===== src/rtl/fft_stage_sched_if.sv =====
// Control and address bus between the FFT top-level controller and the stage scheduler.
// bf_valid and wr_en are single-cycle strobes with no back-pressure; the RAM and butterfly pipe
// must accept every strobe in the cycle it appears.
interface fft_stage_sched_if #(parameter int N = 3);
  logic         start;
  logic         abort;
  logic         busy;
  logic         done;
  logic [1:0]   stage;
  logic         bf_valid;
  logic [N-1:0] rd_addr_a;
  logic [N-1:0] rd_addr_b;
  logic [N-2:0] twid_idx;
  logic         shift_en;
  logic         wr_en;
  logic [N-1:0] wr_addr_a;
  logic [N-1:0] wr_addr_b;
  logic [1:0]   state_dbg;

  modport master (
    output start, abort,
    input  busy, done, stage, bf_valid, rd_addr_a, rd_addr_b, twid_idx,
           shift_en, wr_en, wr_addr_a, wr_addr_b, state_dbg
  );

  modport slave (
    input  start, abort,
    output busy, done, stage, bf_valid, rd_addr_a, rd_addr_b, twid_idx,
           shift_en, wr_en, wr_addr_a, wr_addr_b, state_dbg
  );
endinterface


===== src/rtl/fft_stage_sched.sv =====
// Radix-2 DIT FFT stage/butterfly sequencer: issues N x 2**(N-1) butterflies with drain gaps
// between stages and a BF_LAT-deep write-back delay line.
module fft_stage_sched #(
    parameter int N        = 3,
    parameter int BF_LAT   = 2,
    parameter bit SCALE_EN = 1'b1
) (
    input logic               clk,
    input logic               rst_n,
    fft_stage_sched_if.slave  bus
);
    typedef enum logic [1:0] {S_IDLE, S_ISSUE, S_DRAIN, S_DONE} state_t;

    localparam int              KW         = N - 1;
    localparam logic [KW-1:0]   K_LAST     = '1;
    localparam logic [2:0]      DRAIN_LAST = 3'(BF_LAT - 1);
    localparam logic [1:0]      STAGE_LAST = 2'(N - 1);

    state_t        state_q, state_d;
    logic [KW-1:0] k_q, k_d;
    logic [2:0]    cnt_q, cnt_d;
    logic [1:0]    stage_q, stage_d;
    logic          busy_q, busy_d;
    logic          done_q, done_d;
    logic          bf_valid_q, bf_valid_d;
    logic          shift_en_q, shift_en_d;
    logic [N-1:0]  rd_a_q, rd_a_d;
    logic [N-1:0]  rd_b_q, rd_b_d;
    logic [KW-1:0] twid_q, twid_d;

    logic [BF_LAT-1:0] dl_v_q, dl_v_d;
    logic [N-1:0]      dl_a_q [BF_LAT];
    logic [N-1:0]      dl_a_d [BF_LAT];
    logic [N-1:0]      dl_b_q [BF_LAT];
    logic [N-1:0]      dl_b_d [BF_LAT];

    logic [N-1:0] k_ext, span, grp, pos, addr_a;
    logic         issue;

    always_comb begin
        state_d = state_q;
        k_d     = k_q;
        cnt_d   = cnt_q;
        stage_d = stage_q;
        case (state_q)
            S_IDLE: begin
                if (bus.start) begin
                    state_d = S_ISSUE;
                    k_d     = '0;
                    stage_d = '0;
                end
            end
            S_ISSUE: begin
                if (k_q == K_LAST) begin
                    state_d = S_DRAIN;
                    cnt_d   = '0;
                end else begin
                    k_d = k_q + KW'(1);
                end
            end
            S_DRAIN: begin
                // The gap lets the last write-back of this stage land before the next stage reads.
                if (cnt_q == DRAIN_LAST) begin
                    if (stage_q == STAGE_LAST) begin
                        state_d = S_DONE;
                    end else begin
                        state_d = S_ISSUE;
                        stage_d = stage_q + 2'd1;
                        k_d     = '0;
                    end
                end else begin
                    cnt_d = cnt_q + 3'd1;
                end
            end
            S_DONE:  state_d = S_IDLE;
            default: state_d = S_IDLE;
        endcase
        if (bus.abort) begin
            state_d = S_IDLE;
        end
    end

    // Outputs are computed from the next-state values so that every port is a plain flop.
    always_comb begin
        issue      = (state_d == S_ISSUE);
        k_ext      = N'(k_d);
        span       = N'(1) << stage_d;
        grp        = k_ext >> stage_d;
        pos        = k_ext & (span - N'(1));
        addr_a     = (grp << ({1'b0, stage_d} + 3'd1)) | pos;
        bf_valid_d = issue;
        shift_en_d = issue & SCALE_EN;
        rd_a_d     = issue ? addr_a : '0;
        rd_b_d     = issue ? (addr_a + span) : '0;
        twid_d     = issue ? KW'(pos << (3'(KW) - {1'b0, stage_d})) : '0;
        busy_d     = issue | (state_d == S_DRAIN);
        done_d     = (state_d == S_DONE);
    end

    always_comb begin
        dl_v_d    = '0;
        dl_a_d[0] = rd_a_q;
        dl_b_d[0] = rd_b_q;
        dl_v_d[0] = bf_valid_q;
        for (int i = 1; i < BF_LAT; i++) begin
            dl_v_d[i] = dl_v_q[i-1];
            dl_a_d[i] = dl_a_q[i-1];
            dl_b_d[i] = dl_b_q[i-1];
        end
        if (bus.abort) begin
            for (int i = 0; i < BF_LAT; i++) begin
                dl_v_d[i] = 1'b0;
                dl_a_d[i] = '0;
                dl_b_d[i] = '0;
            end
        end
    end

    always_ff @(posedge clk or negedge rst_n) begin
        if (!rst_n) begin
            state_q    <= S_IDLE;
            k_q        <= '0;
            cnt_q      <= '0;
            stage_q    <= '0;
            busy_q     <= 1'b0;
            done_q     <= 1'b0;
            bf_valid_q <= 1'b0;
            shift_en_q <= 1'b0;
            rd_a_q     <= '0;
            rd_b_q     <= '0;
            twid_q     <= '0;
            dl_v_q     <= '0;
            for (int i = 0; i < BF_LAT; i++) begin
                dl_a_q[i] <= '0;
                dl_b_q[i] <= '0;
            end
        end else begin
            state_q    <= state_d;
            k_q        <= k_d;
            cnt_q      <= cnt_d;
            stage_q    <= stage_d;
            busy_q     <= busy_d;
            done_q     <= done_d;
            bf_valid_q <= bf_valid_d;
            shift_en_q <= shift_en_d;
            rd_a_q     <= rd_a_d;
            rd_b_q     <= rd_b_d;
            twid_q     <= twid_d;
            dl_v_q     <= dl_v_d;
            for (int i = 0; i < BF_LAT; i++) begin
                dl_a_q[i] <= dl_a_d[i];
                dl_b_q[i] <= dl_b_d[i];
            end
        end
    end

    assign bus.busy      = busy_q;
    assign bus.done      = done_q;
    assign bus.stage     = stage_q;
    assign bus.bf_valid  = bf_valid_q;
    assign bus.rd_addr_a = rd_a_q;
    assign bus.rd_addr_b = rd_b_q;
    assign bus.twid_idx  = twid_q;
    assign bus.shift_en  = shift_en_q;
    assign bus.wr_en     = dl_v_q[BF_LAT-1];
    assign bus.wr_addr_a = dl_a_q[BF_LAT-1];
    assign bus.wr_addr_b = dl_b_q[BF_LAT-1];
    assign bus.state_dbg = state_q;
endmodule

===== src/flat_wrapper.sv =====
// flat-port wrapper written by rule: the top's interface ports become plain ports
module fft_stage_sched_flat 
#(
    parameter int N        = 3,
    parameter int BF_LAT   = 2,
    parameter bit SCALE_EN = 1'b1
)
  (clk, rst_n, bus_start, bus_abort, bus_busy, bus_done, bus_stage, bus_bf_valid, bus_rd_addr_a, bus_rd_addr_b, bus_twid_idx, bus_shift_en, bus_wr_en, bus_wr_addr_a, bus_wr_addr_b, bus_state_dbg);
  fft_stage_sched_if #(.N(N)) bus_i ();
  input logic clk;
  input logic rst_n;
  input wire logic [$bits(bus_i.start)-1:0] bus_start;
  input wire logic [$bits(bus_i.abort)-1:0] bus_abort;
  output wire logic [$bits(bus_i.busy)-1:0] bus_busy;
  output wire logic [$bits(bus_i.done)-1:0] bus_done;
  output wire logic [$bits(bus_i.stage)-1:0] bus_stage;
  output wire logic [$bits(bus_i.bf_valid)-1:0] bus_bf_valid;
  output wire logic [$bits(bus_i.rd_addr_a)-1:0] bus_rd_addr_a;
  output wire logic [$bits(bus_i.rd_addr_b)-1:0] bus_rd_addr_b;
  output wire logic [$bits(bus_i.twid_idx)-1:0] bus_twid_idx;
  output wire logic [$bits(bus_i.shift_en)-1:0] bus_shift_en;
  output wire logic [$bits(bus_i.wr_en)-1:0] bus_wr_en;
  output wire logic [$bits(bus_i.wr_addr_a)-1:0] bus_wr_addr_a;
  output wire logic [$bits(bus_i.wr_addr_b)-1:0] bus_wr_addr_b;
  output wire logic [$bits(bus_i.state_dbg)-1:0] bus_state_dbg;
  assign bus_i.start = bus_start;
  assign bus_i.abort = bus_abort;
  assign bus_busy = bus_i.busy;
  assign bus_done = bus_i.done;
  assign bus_stage = bus_i.stage;
  assign bus_bf_valid = bus_i.bf_valid;
  assign bus_rd_addr_a = bus_i.rd_addr_a;
  assign bus_rd_addr_b = bus_i.rd_addr_b;
  assign bus_twid_idx = bus_i.twid_idx;
  assign bus_shift_en = bus_i.shift_en;
  assign bus_wr_en = bus_i.wr_en;
  assign bus_wr_addr_a = bus_i.wr_addr_a;
  assign bus_wr_addr_b = bus_i.wr_addr_b;
  assign bus_state_dbg = bus_i.state_dbg;
  fft_stage_sched #(.N(N), .BF_LAT(BF_LAT), .SCALE_EN(SCALE_EN)) u_core (.clk(clk), .rst_n(rst_n), .bus(bus_i));
endmodule

===== config.mk =====
export PLATFORM = ihp-sg13g2
export DESIGN_NAME = fft_stage_sched_flat
export DESIGN_NICKNAME = d
export VERILOG_FILES = /design/src/rtl/fft_stage_sched_if.sv /design/src/rtl/fft_stage_sched.sv /design/src/flat_wrapper.sv
export SDC_FILE = /design/constraint.sdc
export NUM_CORES = 1
export LEC_CHECK = 0
export BUFFER_PORTS_ARGS = -buffer_cell sg13g2_buf_2
export CAP_MARGIN = 0
export CELL_PAD_IN_SITES_DETAIL_PLACEMENT = 0
export CELL_PAD_IN_SITES_GLOBAL_PLACEMENT = 1
export CORE_ASPECT_RATIO = 0.8
export CORE_MARGIN = 20
export CORE_UTILIZATION = 40
export DETAILED_ROUTE_END_ITERATION = 16
export HOLD_SLACK_MARGIN = 0.08
export PLACE_DENSITY_LB_ADDON = 0.1
export SYNTH_ARGS = -nofsm -noshare
export SYNTH_HDL_FRONTEND = slang
export SYNTH_SLANG_ARGS = --single-unit

===== constraint.sdc =====
create_clock -name clk -period 2.4 [get_ports clk]
set_input_delay 0.48 -clock clk [delete_from_list [all_inputs] [get_ports clk]]
set_output_delay 0.48 -clock clk [all_outputs]
set_load 0.05 [all_outputs]

==> impl_results.md, run 1 <==
* Synthesis warning total at 1
* CTS Hold Buffers Added at 0
* Final Hold Viols at 0
* Detailed-router iteration count before antenna repair at 4
* Sequential Power Share at 65.7%
* Cell area after layout at 3059 um2
* Final-layout fill cell count at 357
* Number of design rule violations left after detail routing at 0
* Cts bufs inserted at 9
* Critical path's slowest cell: sg13g2_a221oi_1
* Setup slack at placement at 1085 ps
* Count of distinct cell types in the synthesized netlist at 25
* Worst hold slack at 259.6 ps
* Worst Clk Skew at 4.488 ps
* Core outline area at 6238 um2
* Time the final worst path needs with I/O delays and setup at 1300 ps
* Routability cong. at 0.4749
* Number of synthesized register bits at 34
* Synthesis-to-finish area growth at 12.40%
* Category of the worst setup path capture point: register
* Endpoint arrival time on the critical path at 1400 ps
* Cell area after placement at 2896 um2
* Worst Setup Start Kind: register
* Setup repair after global routing missed its margin: no
* Path category of the worst min-delay check: reg2reg
* Post-Syn Nets at 151
* Clock tree from TritonCTS: done
* Total negative setup slack at 0 ps
* Detail-routed via count per cell at 5.672
* Count of pins over their slew limit at 0
* Drt total wl at 4239 um
* Largest net degree at the start of global routing at 9
* CTS sink cnt at 34
* Sequential cell area in the final layout at 1666 um2
* Global Route Usage Sum at 4.351%
* # Post-CTS Setup Buffers at 0
* Most common cell after layout, fill and taps aside: sg13g2_dfrbpq_1
* Clk root buf: sg13g2_buf_4
* Highest achievable clock rate at 769.1 MHz
* Maximum fanout along the worst path at 8
* Final count of negative-setup-slack endpoints at 0
* Number of buffers on the longest clock path at 2
* Run status: completed
* DRT iter0 DRCs at 35
* Count of instances resized after the clock tree is built at 0
* Count of inserted antenna diode cells at 0
* Crit Path Category: reg2reg
* Worst-Skew Late Latency at 220 ps
* Transition time at the pin with the least slew margin at 298.5 ps
* Initial antenna violation count at 0
* Power density normalized to cell area at 424.6 nW/um2
* Number of global-route vias before repair at 1121
* Most used cells in the layout excluding fill and tap cells: 34 x sg13g2_dfrbpq_1, 26 x sg13g2_buf_2, 18 x sg13g2_nor2b_1
* Leakage power total at 213.4 nW
* Vertical extent of the die at 113.8 um
* Share of layout cells above drive strength 1 at 20.97%
* Switching power as a share of total power at 20.58%
* Mean area per synthesized cell at 18.51 um2
* Cell Int Power at 1.031 mW
* Worst path setup slack after routing at 1100 ps
* Synthesized instance count at 147
* Ports placed on the boundary at 27
* Count of standard-cell rows at 18
* Routed via count at 1055
* Metal4 WL at 5 um
* H-tree Lvls at 3
* DIE WIDTH at 132.2 um
* Tapcell count at 0
* First-pass GRT wire length at 6976 um
* Cell family contributing the most delay on the critical path: simple AND/OR/NAND/NOR gates
* Required time reported for the critical path endpoint at 2500 ps
* Proportion of synthesized chip area in sequential cells at 61.20%
* Amount of wire on Metal3 after detailed routing at 2096 um
* Rel. slew slack at 88.09%
* Netlist Area Pre-Place at 2722 um2
* Final period util at 54.17%
* Combinational share of power at 13.0%
* Maximum VDD drop at 2.378 mV
* Post-detailed-route wirelength per cell at 22.79 um
* Grt total ovfl at 0
* Area of combinational cells with multiple inputs at 872.7 um2
* Metal2 WL at 2137 um
* Max-capacitance violation count at 0
* Starting Density at 43.63%
* Bufs and invs on worst path at 0
* Number of nets still failing antenna checks after routing at 0
* Cell breakdown of the critical path: nor2b_2, nand3_1, a221oi_1, nand2b_1, a21oi_2
* Count of nets after finishing at 186
* Number of buffers added on ports at 26
* Setup slack, reg-to-reg at 1100 ps
* Clock slew at the register clock pins of the worst setup and hold paths at 40 ps
* Total Die Area at 15040 um2
* Switching power at 0.2672 mW
* Placed wire-length estimate at 3189 um
* Clock group share of total power at 21.4%
* CP max stage delay at 310 ps
* Pins over their fanout limit at 0
[layer usage]
| metal | track usage, % | up-vias | share of wire (%) |
|---|---|---|---|
| Metal1 | - | 591 | - |
| Metal2 | 10.10 | 460 | 50 |
| Metal3 | 7.629 | 4 | 49 |
| Metal4 | 0 | 0 | 0.12 |
| Metal5 | 0 | - | 0 |
[power groups by stage]
| stage | Sequential (mW) | Combinational [mW] | Clock (mW) |
|---|---|---|---|
| floorplan | 0.888 | 0.101 | 0 |
| CTS | 0.853 | 0.170 | 0.288 |
| global route | 0.858 | 0.183 | 0.312 |
| global placement | 0.862 | 0.169 | 0 |
| detailed placement | 0.861 | 0.169 | 0 |
| finish | 0.853 | 0.168 | 0.278 |
[final cells by class]
| class | instances | share of cell area, % |
|---|---|---|
| Multi-Input combinational cell | 93 | 28.53 |
| Clock inverter | 6 | 1.068 |
| Sequential cell | 34 | 54.45 |
| Clock buffer | 9 | 4.270 |
| Inverter | 7 | 1.364 |
| Timing Repair Buffer | 37 | 10.32 |
[through the flow]
step,instances,power [mW],util (%)
2_1_floorplan,147,0.9894,-
3_3_place_gp,171,1.031,46.42
3_5_place_dp,171,1.030,46.42
4_1_cts,186,1.310,49.04
5_1_grt,186,1.353,49.04
6_report,186,1.299,49.04
[synth_stat cells]
| cell | count | area (um2) |
|---|---|---|
| sg13g2_a21oi_2 | 1 | 14.52 |
| sg13g2_and3_1 | 1 | 12.70 |
| sg13g2_nor2b_2 | 1 | 12.70 |
| sg13g2_a21oi_1 | 11 | 99.79 |
| sg13g2_nand4_1 | 4 | 43.55 |
| sg13g2_o21ai_1 | 7 | 63.50 |
| sg13g2_or2_1 | 2 | 18.14 |
| sg13g2_and4_1 | 2 | 29.03 |
| sg13g2_nor2b_1 | 18 | 163.3 |
| sg13g2_a21o_1 | 4 | 50.80 |
| sg13g2_nand3_1 | 9 | 81.65 |
| sg13g2_nand2b_1 | 5 | 45.36 |
| sg13g2_nand2_1 | 8 | 58.06 |
| sg13g2_dfrbpq_1 | 34 | 1666 |
| sg13g2_or3_1 | 1 | 12.70 |
| sg13g2_buf_16 | 1 | 45.36 |
| sg13g2_inv_1 | 5 | 27.22 |
| sg13g2_and2_1 | 2 | 18.14 |
| sg13g2_inv_2 | 2 | 14.52 |
| sg13g2_nor2_1 | 12 | 87.09 |
| sg13g2_a221oi_1 | 3 | 43.55 |
| sg13g2_buf_2 | 1 | 9.072 |
| sg13g2_nor3_1 | 2 | 18.14 |
| sg13g2_buf_1 | 10 | 72.58 |
| sg13g2_buf_4 | 1 | 14.52 |
[flip-flops by register name, summed over array words and instances, names as in the netlist]
| signal | flops |
|---|---|
| u_core.cnt_q | 3 |
| u_core.dl_v_q | 2 |
| u_core.bus.done | 1 |
| u_core.k_q | 2 |
| u_core.bus.bf_valid | 1 |
| u_core.bus.state_dbg | 2 |
| u_core.bus.rd_addr_b | 3 |
| u_core.bus.wr_addr_b | 3 |
| u_core.dl_a_q | 3 |
| u_core.dl_b_q | 3 |
| u_core.bus.twid_idx | 2 |
| u_core.bus.stage | 2 |
| u_core.bus.wr_addr_a | 3 |
| u_core.bus.busy | 1 |
| u_core.bus.rd_addr_a | 3 |
[kinds of logic (layout without fill, tap and decap cells)]
logic type      after synthesis  count (layout)  synth area share (%)
flops                        34              34                 61.20
compound gates               26              26                 10.00
buf+inv                      20              59                 6.733
simple gates                 67              67                 22.07
[final timing paths]
check | cells after the start | start | to
min in group asynchronous | 1 | rst_n | u_core.k_q[1]$_DFF_PN0_
worst min-delay path | 1 | u_core.dl_b_q[4]$_DFF_PN0_ | u_core.bus.wr_addr_b[1]$_DFF_PN0_
worst max register to register | 5 | u_core.bus.state_dbg[1]$_DFF_PN0_ | u_core.bus.rd_addr_a[1]$_DFF_PN0_
max in group asynchronous | 3 | rst_n | u_core.bus.rd_addr_a[0]$_DFF_PN0_
worst max-delay path | 5 | u_core.bus.state_dbg[1]$_DFF_PN0_ | u_core.bus.rd_addr_a[1]$_DFF_PN0_
worst min register to register | 1 | u_core.dl_b_q[4]$_DFF_PN0_ | u_core.bus.wr_addr_b[1]$_DFF_PN0_
(Power assumes the default switching activity.)
==> run 2: changes to the inputs <==
- ABC_AREA: unset -> 1
- CORE_UTILIZATION: 40 -> 39
- clock period: 2.4 -> 1.11 ns (I/O delays scaled with it)
==> run 2 against run 1 <==
  * The run now ends with setup timing unresolved
  * Utilization grew 3.6 points
  * Worst setup slack lost 1100 ps
  * Power is 120% higher
  * Flip-flop and latch count did not move
  * Clock power increased by 120%
  * Critical path type unchanged
  * Critical endpoint is now u_core.bus.rd_addr_b[2]$_DFF_PN0_
  * Largest power group unchanged
  * Highest routed layer unchanged
==> impl_results.md, run 2 <==
* Dpl cells at 177 (was 171)
* Grt total ovfl at 0 (unchanged)
* Count of nets after finishing at 212 (was 186)
* Final period util at 101.2% (was 54.17%)
* Worst path setup slack after routing at -13.79 ps (was 1100 ps)
* Violated checks: setup timing
* Endpoint arrival time on the critical path at 1230 ps (was 1400 ps)
* Clock slew at the register clock pins of the worst setup and hold paths at 40 ps (about the same)
* Category of the worst setup path capture point: register (unchanged)
* Path category of the worst min-delay check: in2reg (was reg2reg)
* Maximum VDD drop at 4.343 mV (was 2.378 mV)
* Rel. slew slack at 90.97% (was 88.09%)
* Number of buffers added on ports at 26 (unchanged)
* Routability cong. at 0.4914 (was 0.4749)
* Ports placed on the boundary at 27 (unchanged)
* Largest net degree at the start of global routing at 9 (unchanged)
* Synthesis warning total at 1 (unchanged)
* Number of global-route vias before repair at 1125 (was 1121)
* Post-Syn Nets at 149 (was 151)
* Worst Clk Skew at 5.476 ps (was 4.488 ps)
* Number of buffers on the longest clock path at 2 (unchanged)
* Most instantiated cells after synthesis: 34 x sg13g2_dfrbpq_1, 23 x sg13g2_nand2_1, 14 x sg13g2_nor2_1, 14 x sg13g2_nor2b_1, 11 x sg13g2_inv_1 (was 34 x sg13g2_dfrbpq_1, 18 x sg13g2_nor2b_1, 12 x sg13g2_nor2_1)
* Power density normalized to cell area at 878.8 nW/um2 (was 424.6 nW/um2)
* First-pass GRT wire length at 7034 um (was 6976 um)
* Final Hold Viols at 0 (unchanged)
* Synthesis-to-finish area growth at 25.68% (was 12.40%)
* Leakage power total at 195.6 nW (was 213.4 nW)
* Cell taking the most area after synthesis: sg13g2_dfrbpq_1 (unchanged)
* DIE WIDTH at 131.0 um (was 132.2 um)
* Count of standard-cell rows at 18 (unchanged)
* Required time reported for the critical path endpoint at 1220 ps (was 2500 ps)
* Final std cells w/o fill at 213 (was 186)
* Count leader, synth: sg13g2_dfrbpq_1 (unchanged)
* Initial antenna violation count at 0 (unchanged)
* Vertical extent of the die at 112.8 um (was 113.8 um)
* Post-layout total power at 2.856 mW (was 1.299 mW)
* Most common flop cell mapped by yosys: sg13g2_dfrbpq_1 (unchanged)
* Routed via count at 1092 (was 1055)
* Worst-Skew Late Latency at 230 ps (was 220 ps)
* Global Route Usage Sum at 4.553% (was 4.351%)
* Synthesized instance count at 145 (was 147)
* Total Die Area at 14780 um2 (was 15040 um2)
* Time the final worst path needs with I/O delays and setup at 1124 ps (was 1300 ps)
* Count of pins over their slew limit at 0 (unchanged)
* Detailed-router iteration count before antenna repair at 3 (was 4)
* Synth top area cells: sg13g2_dfrbpq_1 64%, sg13g2_nand2_1 6.5%, sg13g2_nor2b_1 4.9%, sg13g2_nor2_1 3.9%, sg13g2_nand3_1 2.8% (was sg13g2_dfrbpq_1 61%, sg13g2_nor2b_1 6.0%, sg13g2_a21oi_1 3.7%, sg13g2_nor2_1 3.2%, sg13g2_nand3_1 3.0%)
* Maximum fanout along the worst path at 7 (was 8)
* Clk root buf: sg13g2_buf_4 (unchanged)
* Crit Path Category: reg2reg (unchanged)
* Cts bufs inserted at 9 (unchanged)
* Netlist Area Pre-Place at 2586 um2 (was 2722 um2)
* Drt total wl at 4490 um (was 4239 um)
* Setup slack at placement at -22.90 ps (was 1085 ps)
* Max-capacitance violation count at 0 (unchanged)
* Number of design rule violations left after detail routing at 0 (unchanged)
* DRT iter0 DRCs at 37 (was 35)
* Post-detailed-route wirelength per cell at 21.08 um (was 22.79 um)
* Tapcell count at 0 (unchanged)
* Count of inserted antenna diode cells at 0 (unchanged)
* Count of distinct cell types in the synthesized netlist at 20 (was 25)
* Placed wire-length estimate at 3125 um (was 3189 um)
* Area share of the leading cell type in the synthesized netlist at 64.42% (was 61.20%)
* Clock tree from TritonCTS: done (unchanged)
* Final count of negative-setup-slack endpoints at 4 (was 0)
* Transition time at the pin with the least slew margin at 226.4 ps (was 298.5 ps)
* Core outline area at 6173 um2 (was 6238 um2)
* CTS sink cnt at 34 (unchanged)
* Proportion of synthesized chip area in sequential cells at 64.42% (was 61.20%)
* Starting Density at 41.89% (was 43.63%)
* Setup repair after global routing missed its margin: yes (was no)
* Highest achievable clock rate at 889.8 MHz (was 769.1 MHz)
* Setup slack, reg-to-reg at -10 ps (was 1100 ps)
* H-tree Lvls at 3 (unchanged)
* Share of layout cells above drive strength 1 at 32.39% (was 20.97%)
* Number of synthesized register bits at 34 (unchanged)
* Number of nets still failing antenna checks after routing at 0 (unchanged)
* Total negative setup slack at -35.76 ps (was 0 ps)
* Detail-routed via count per cell at 5.127 (was 5.672)
* Worst Setup Start Kind: register (unchanged)
* Most used cells in the layout excluding fill and tap cells: 35 x sg13g2_buf_1, 30 x sg13g2_dfrbpq_1, 27 x sg13g2_buf_2 (was 34 x sg13g2_dfrbpq_1, 26 x sg13g2_buf_2, 18 x sg13g2_nor2b_1)
* Most common cell after layout, fill and taps aside: sg13g2_buf_1 (was sg13g2_dfrbpq_1)
* Run status: finished, violations left (was completed)
* Mean area per synthesized cell at 17.83 um2 (was 18.51 um2)
* Pins over their fanout limit at 0 (unchanged)
-- run 2: changes by cell type in the layout (fill, tap and decap cells not counted), moves of 5 or more --
cell            before  now
sg13g2_a21oi_1      11    3
sg13g2_buf_1        11   35
sg13g2_inv_1        11   17
sg13g2_nand2_1       8   19
sg13g2_nand2_2       0   10
sg13g2_nor2_1       12    7
sg13g2_nor2_2        0    9
-- run 2: what timing repair did --
action / in CTS / in global routing
resized for setup: 7 / 11
gates cloned: 0 / 0
setup endpoints to repair: 4 / 9
hold buffers: 0 / 0
pin swaps: 4 / 12
setup buffers: 9 / 11
-- run 2: logic make-up (layout without fill, tap and decap cells) --
kind of cell,Yosys count,in the layout,synth area share (%)
buffers and inverters,24,92,6.246
and+or+nand+nor,78,78,26.18
DFF,34,34,64.42
AOI/OAI and AO/OA,9,9,3.158
-- run 2: layout make-up --
cell class | instances | area (um2)
repair buffers | 61 | 491.7
fillers | 369 | 2923
inverters | 15 | 99.79
clock buffers | 10 | 137.9
clock inverters | 6 | 32.66
multi-input cells | 87 | 814.7
flip-flops and latches | 34 | 1673
-- run 2: metal layers --
layer	global-route usage, %	wire (um)
Metal2	11.38	2467
Metal3	7.407	1970
Metal4	0	52
Metal5	0	0
-- run 2: metrics by stage --
step | cell area, um2 | util (%) | hold slack, ps
after detailed placement | 2869 | 46.47 | 248.9
after CTS | 3128 | 50.68 | 127.4
after global placement | 2869 | 46.47 | 248.1
final | 3250 | 52.65 | 141.1
after global routing | 3250 | 52.65 | 124.5
after floorplan | 2589 | - | 246.4
-- run 2: worst max-delay path: stages, from the launching register on --
cell	delay [ps]
sg13g2_dfrbpq_2	210
sg13g2_inv_4	30
sg13g2_nor3_2	180
sg13g2_nand2_2	100
sg13g2_nand2_2	50
sg13g2_nand2b_1	80
sg13g2_nor2b_2	150
sg13g2_nand2_2	80
sg13g2_nor2b_2	60
sg13g2_or2_1	70
-- run 2: power by group --
| part | total (mW) | internal, mW | switching [mW] |
|---|---|---|---|
| registers | 1.86 | 1.81 | 0.0498 |
| logic | 0.380 | 0.138 | 0.243 |
| clock network | 0.615 | 0.323 | 0.292 |
-- run 2: final timing paths --
kind	from	endpoint	cells past startpoint
min	bus_abort	u_core.bus.state_dbg[0]$_DFF_PN0_	2
max in group asynchronous	rst_n	u_core.cnt_q[1]$_DFFE_PN0P_	2
max reg2reg	u_core.cnt_q[0]$_DFFE_PN0P_	u_core.bus.rd_addr_b[2]$_DFF_PN0_	9
min in group asynchronous	rst_n	u_core.dl_a_q[3]$_DFF_PN0_	1
max	u_core.cnt_q[0]$_DFFE_PN0P_	u_core.bus.rd_addr_b[2]$_DFF_PN0_	9
min reg2reg	u_core.dl_a_q[5]$_DFF_PN0_	u_core.bus.wr_addr_a[2]$_DFF_PN0_	1
==> run 3: changes to the inputs <==
- CAP_MARGIN: 0 -> 30
- CORE_MARGIN: 20 -> unset
- CORE_UTILIZATION: 39 -> 40
- clock period: 1.11 -> 1.2 ns (I/O delays scaled with it)
==> run 3 against run 2 <==
  * The run now ends clean
  * Hold slack gained 25 ps
  * Power down 8.1%
  * Non-clock buffer count down 14
  * Sequential power shrank 7%
  * Combinational power down 8.7%
  * Cell area down 3.6%
  * Largest power group unchanged
  * Highest routed layer unchanged
==> impl_results.md, run 3 (same netlist as run 2, synthesis figures left out) <==
* Area of combinational cells with multiple inputs at 805.6 um2 (was 814.7 um2)
* Total Die Area at 13350 um2 (was 14780 um2)
* Transition time at the pin with the least slew margin at 225.3 ps (was 226.4 ps)
* Required time reported for the critical path endpoint at 1310 ps (was 1220 ps)
* Worst hold slack at 166.1 ps (was 141.1 ps)
* Share of layout cells above drive strength 1 at 33.84% (was 32.39%)
* Count of inserted antenna diode cells at 0 (unchanged)
* Maximum VDD drop at 4.567 mV (was 4.343 mV)
* Pins over their fanout limit at 0 (unchanged)
* Endpoint arrival time on the critical path at 1250 ps (was 1230 ps)
* Number of global-route vias before repair at 996 (was 1125)
* Grt total ovfl at 0 (unchanged)
* Clock tree from TritonCTS: done (unchanged)
* Count of nets after finishing at 198 (was 212)
* Core outline area at 6075 um2 (was 6173 um2)
* Run status: completed (was finished, violations left)
* Switching power as a share of total power at 20.13% (was 20.48%)
* Crit Path Category: reg2reg (unchanged)
* Crit-path most repeated cell: sg13g2_nand2_2 (unchanged)
* Ports placed on the boundary at 27 (unchanged)
* Switching power at 0.5286 mW (was 0.5849 mW)
* Worst Clk Skew at 3.111 ps (was 5.476 ps)
* DRT iter0 DRCs at 25 (was 37)
* Final count of negative-setup-slack endpoints at 0 (was 4)
* Critical path's slowest cell: sg13g2_dfrbpq_2 (unchanged)
* Most used cells in the layout excluding fill and tap cells: 30 x sg13g2_dfrbpq_1, 27 x sg13g2_buf_2, 20 x sg13g2_buf_1 (was 35 x sg13g2_buf_1, 30 x sg13g2_dfrbpq_1, 27 x sg13g2_buf_2)
* Global Route Usage Sum at 4.607% (was 4.553%)
* H-tree Lvls at 3 (unchanged)
* Synthesis-to-finish area growth at 21.19% (was 25.68%)
* Worst-Skew Late Latency at 220 ps (was 230 ps)
* Final Hold Viols at 0 (unchanged)
* Final period util at 95.40% (was 101.2%)
* Cell breakdown of the critical path: inv_4, nand2_2, inv_4, nand2_2, nand2_2, nor2_2, nor2b_2, buf_1, nand2_2, nor2b_2, or2_1 (was inv_4, nor3_2, nand2_2, nand2_2, nand2b_1, nor2b_2, nand2_2, nor2b_2, or2_1)
* Routability cong. at 0.4554 (was 0.4914)
* CTS sink cnt at 34 (unchanged)
* Worst path setup slack after routing at 55.25 ps (was -13.79 ps)
* CP max stage delay at 220 ps (was 210 ps)
* Worst Setup Start Kind: register (unchanged)
* CTS Hold Buffers Added at 0 (unchanged)
* Number of buffers on the longest clock path at 2 (unchanged)
* Detail-routed via count per cell at 5.152 (was 5.127)
* Sequential Power Share at 65.7% (was 65.1%)
* Rel. slew slack at 91.01% (was 90.97%)
* Number of buffers added on ports at 26 (unchanged)
* Clock group share of total power at 21.1% (was 21.5%)
* Post-layout total power at 2.625 mW (was 2.856 mW)
* Clk root buf: sg13g2_buf_4 (unchanged)
* Cts bufs inserted at 9 (unchanged)
* Most common cell after layout, fill and taps aside: sg13g2_dfrbpq_1 (was sg13g2_buf_1)
* Clock slew at the register clock pins of the worst setup and hold paths at 40 ps (about the same)
* Leakage power total at 199.7 nW (was 195.6 nW)
* Largest net degree at the start of global routing at 9 (unchanged)
* Vertical extent of the die at 106.9 um (was 112.8 um)
* Time the final worst path needs with I/O delays and setup at 1145 ps (was 1124 ps)
* Placed wire-length estimate at 3195 um (was 3125 um)
* Max-capacitance violation count at 0 (unchanged)
* Maximum fanout along the worst path at 6 (was 7)
* Number of nets still failing antenna checks after routing at 0 (unchanged)
* Post-detailed-route wirelength per cell at 20.96 um (was 21.08 um)
* Setup slack, reg-to-reg at 60 ps (was -10 ps)
* Setup repair after global routing missed its margin: yes (unchanged)
* Number of design rule violations left after detail routing at 0 (unchanged)
* First-pass GRT wire length at 6336 um (was 7034 um)
* Final-layout fill cell count at 349 (was 369)
* Setup slack at placement at 12.92 ps (was -22.90 ps)
* Starting Density at 42.56% (was 41.89%)
* Cell Int Power at 2.097 mW (was 2.271 mW)
* Path category of the worst min-delay check: in2reg (unchanged)
* Power density normalized to cell area at 837.8 nW/um2 (was 878.8 nW/um2)
* Tapcell count at 0 (unchanged)
* Count of pins over their slew limit at 0 (unchanged)
* Initial antenna violation count at 0 (unchanged)
* DIE WIDTH at 124.9 um (was 131.0 um)
* Routed via count at 1020 (was 1092)
* Highest achievable clock rate at 873.6 MHz (was 889.8 MHz)
* Category of the worst setup path capture point: register (unchanged)
* Combinational share of power at 13.2% (was 13.3%)
* Count of standard-cell rows at 18 (unchanged)
* Drt total wl at 4151 um (was 4490 um)
* Detailed-router iteration count before antenna repair at 4 (was 3)
* Sequential cell area in the final layout at 1673 um2 (unchanged)
[run 3: final cells by class]
class / instances / share of cell area [%]
Inverter: 15 / 3.243
Clock buffer: 9 / 4.169
Timing Repair Buffer: 47 / 12.45
Sequential cell: 34 / 53.39
Multi-Input combinational cell: 87 / 25.71
Clock inverter: 6 / 1.042
[run 3: power by group through the flow]
stage | Clock [mW] | Sequential [mW] | Combinational (mW)
after global routing | 0.613 | 1.73 | 0.384
after detailed placement | 0 | 1.73 | 0.303
after CTS | 0.569 | 1.71 | 0.304
after floorplan | 0 | 1.78 | 0.159
after global placement | 0 | 1.73 | 0.303
final | 0.553 | 1.73 | 0.347
[run 3: metal layers]
metal	vias up	track usage, %	wire, um
Metal5	-	0	0
Metal1	579	-	-
Metal3	4	7.408	1814
Metal4	0	0	23
Metal2	437	11.66	2313
[run 3: repair_timing]
item | in CTS | in global routing
gates resized for setup | 0 | 17
setup buffers | 0 | 12
setup endpoints to repair | 0 | 8
[run 3: stage by stage]
stage / cells / utilization [%] / TNS (ps) / instance area, um2
global route: 198 / 51.58 / -161.4 / 3133
detailed placement: 171 / 46.45 / 0 / 2821
CTS: 186 / 49.13 / 0 / 2985
global placement: 171 / 46.45 / 0 / 2821
floorplan: 145 / - / 0 / 2586
finish: 198 / 51.58 / 0 / 3133
[run 3: worst paths after layout]
path,start,to,cells past startpoint
worst max-delay path,u_core.bus.state_dbg[0]$_DFF_PN0_,u_core.bus.rd_addr_b[2]$_DFF_PN0_,11
worst min-delay path,bus_abort,u_core.bus.state_dbg[0]$_DFF_PN0_,2
worst max register to register,u_core.bus.state_dbg[0]$_DFF_PN0_,u_core.bus.rd_addr_b[2]$_DFF_PN0_,11
worst min register to register,u_core.dl_b_q[4]$_DFF_PN0_,u_core.bus.wr_addr_b[1]$_DFF_PN0_,1
max in group asynchronous,rst_n,u_core.bus.twid_idx[1]$_DFF_PN0_,2
min in group asynchronous,rst_n,u_core.bus.wr_addr_a[2]$_DFF_PN0_,1
[run 3: critical path: cells and delay by family (launching register included)]
| family | cells | cell delay (ps) |
|---|---|---|
| AND/OR/NAND/NOR | 8 | 620 |
| buffers and inverters | 3 | 200 |
| flip-flops | 1 | 220 |
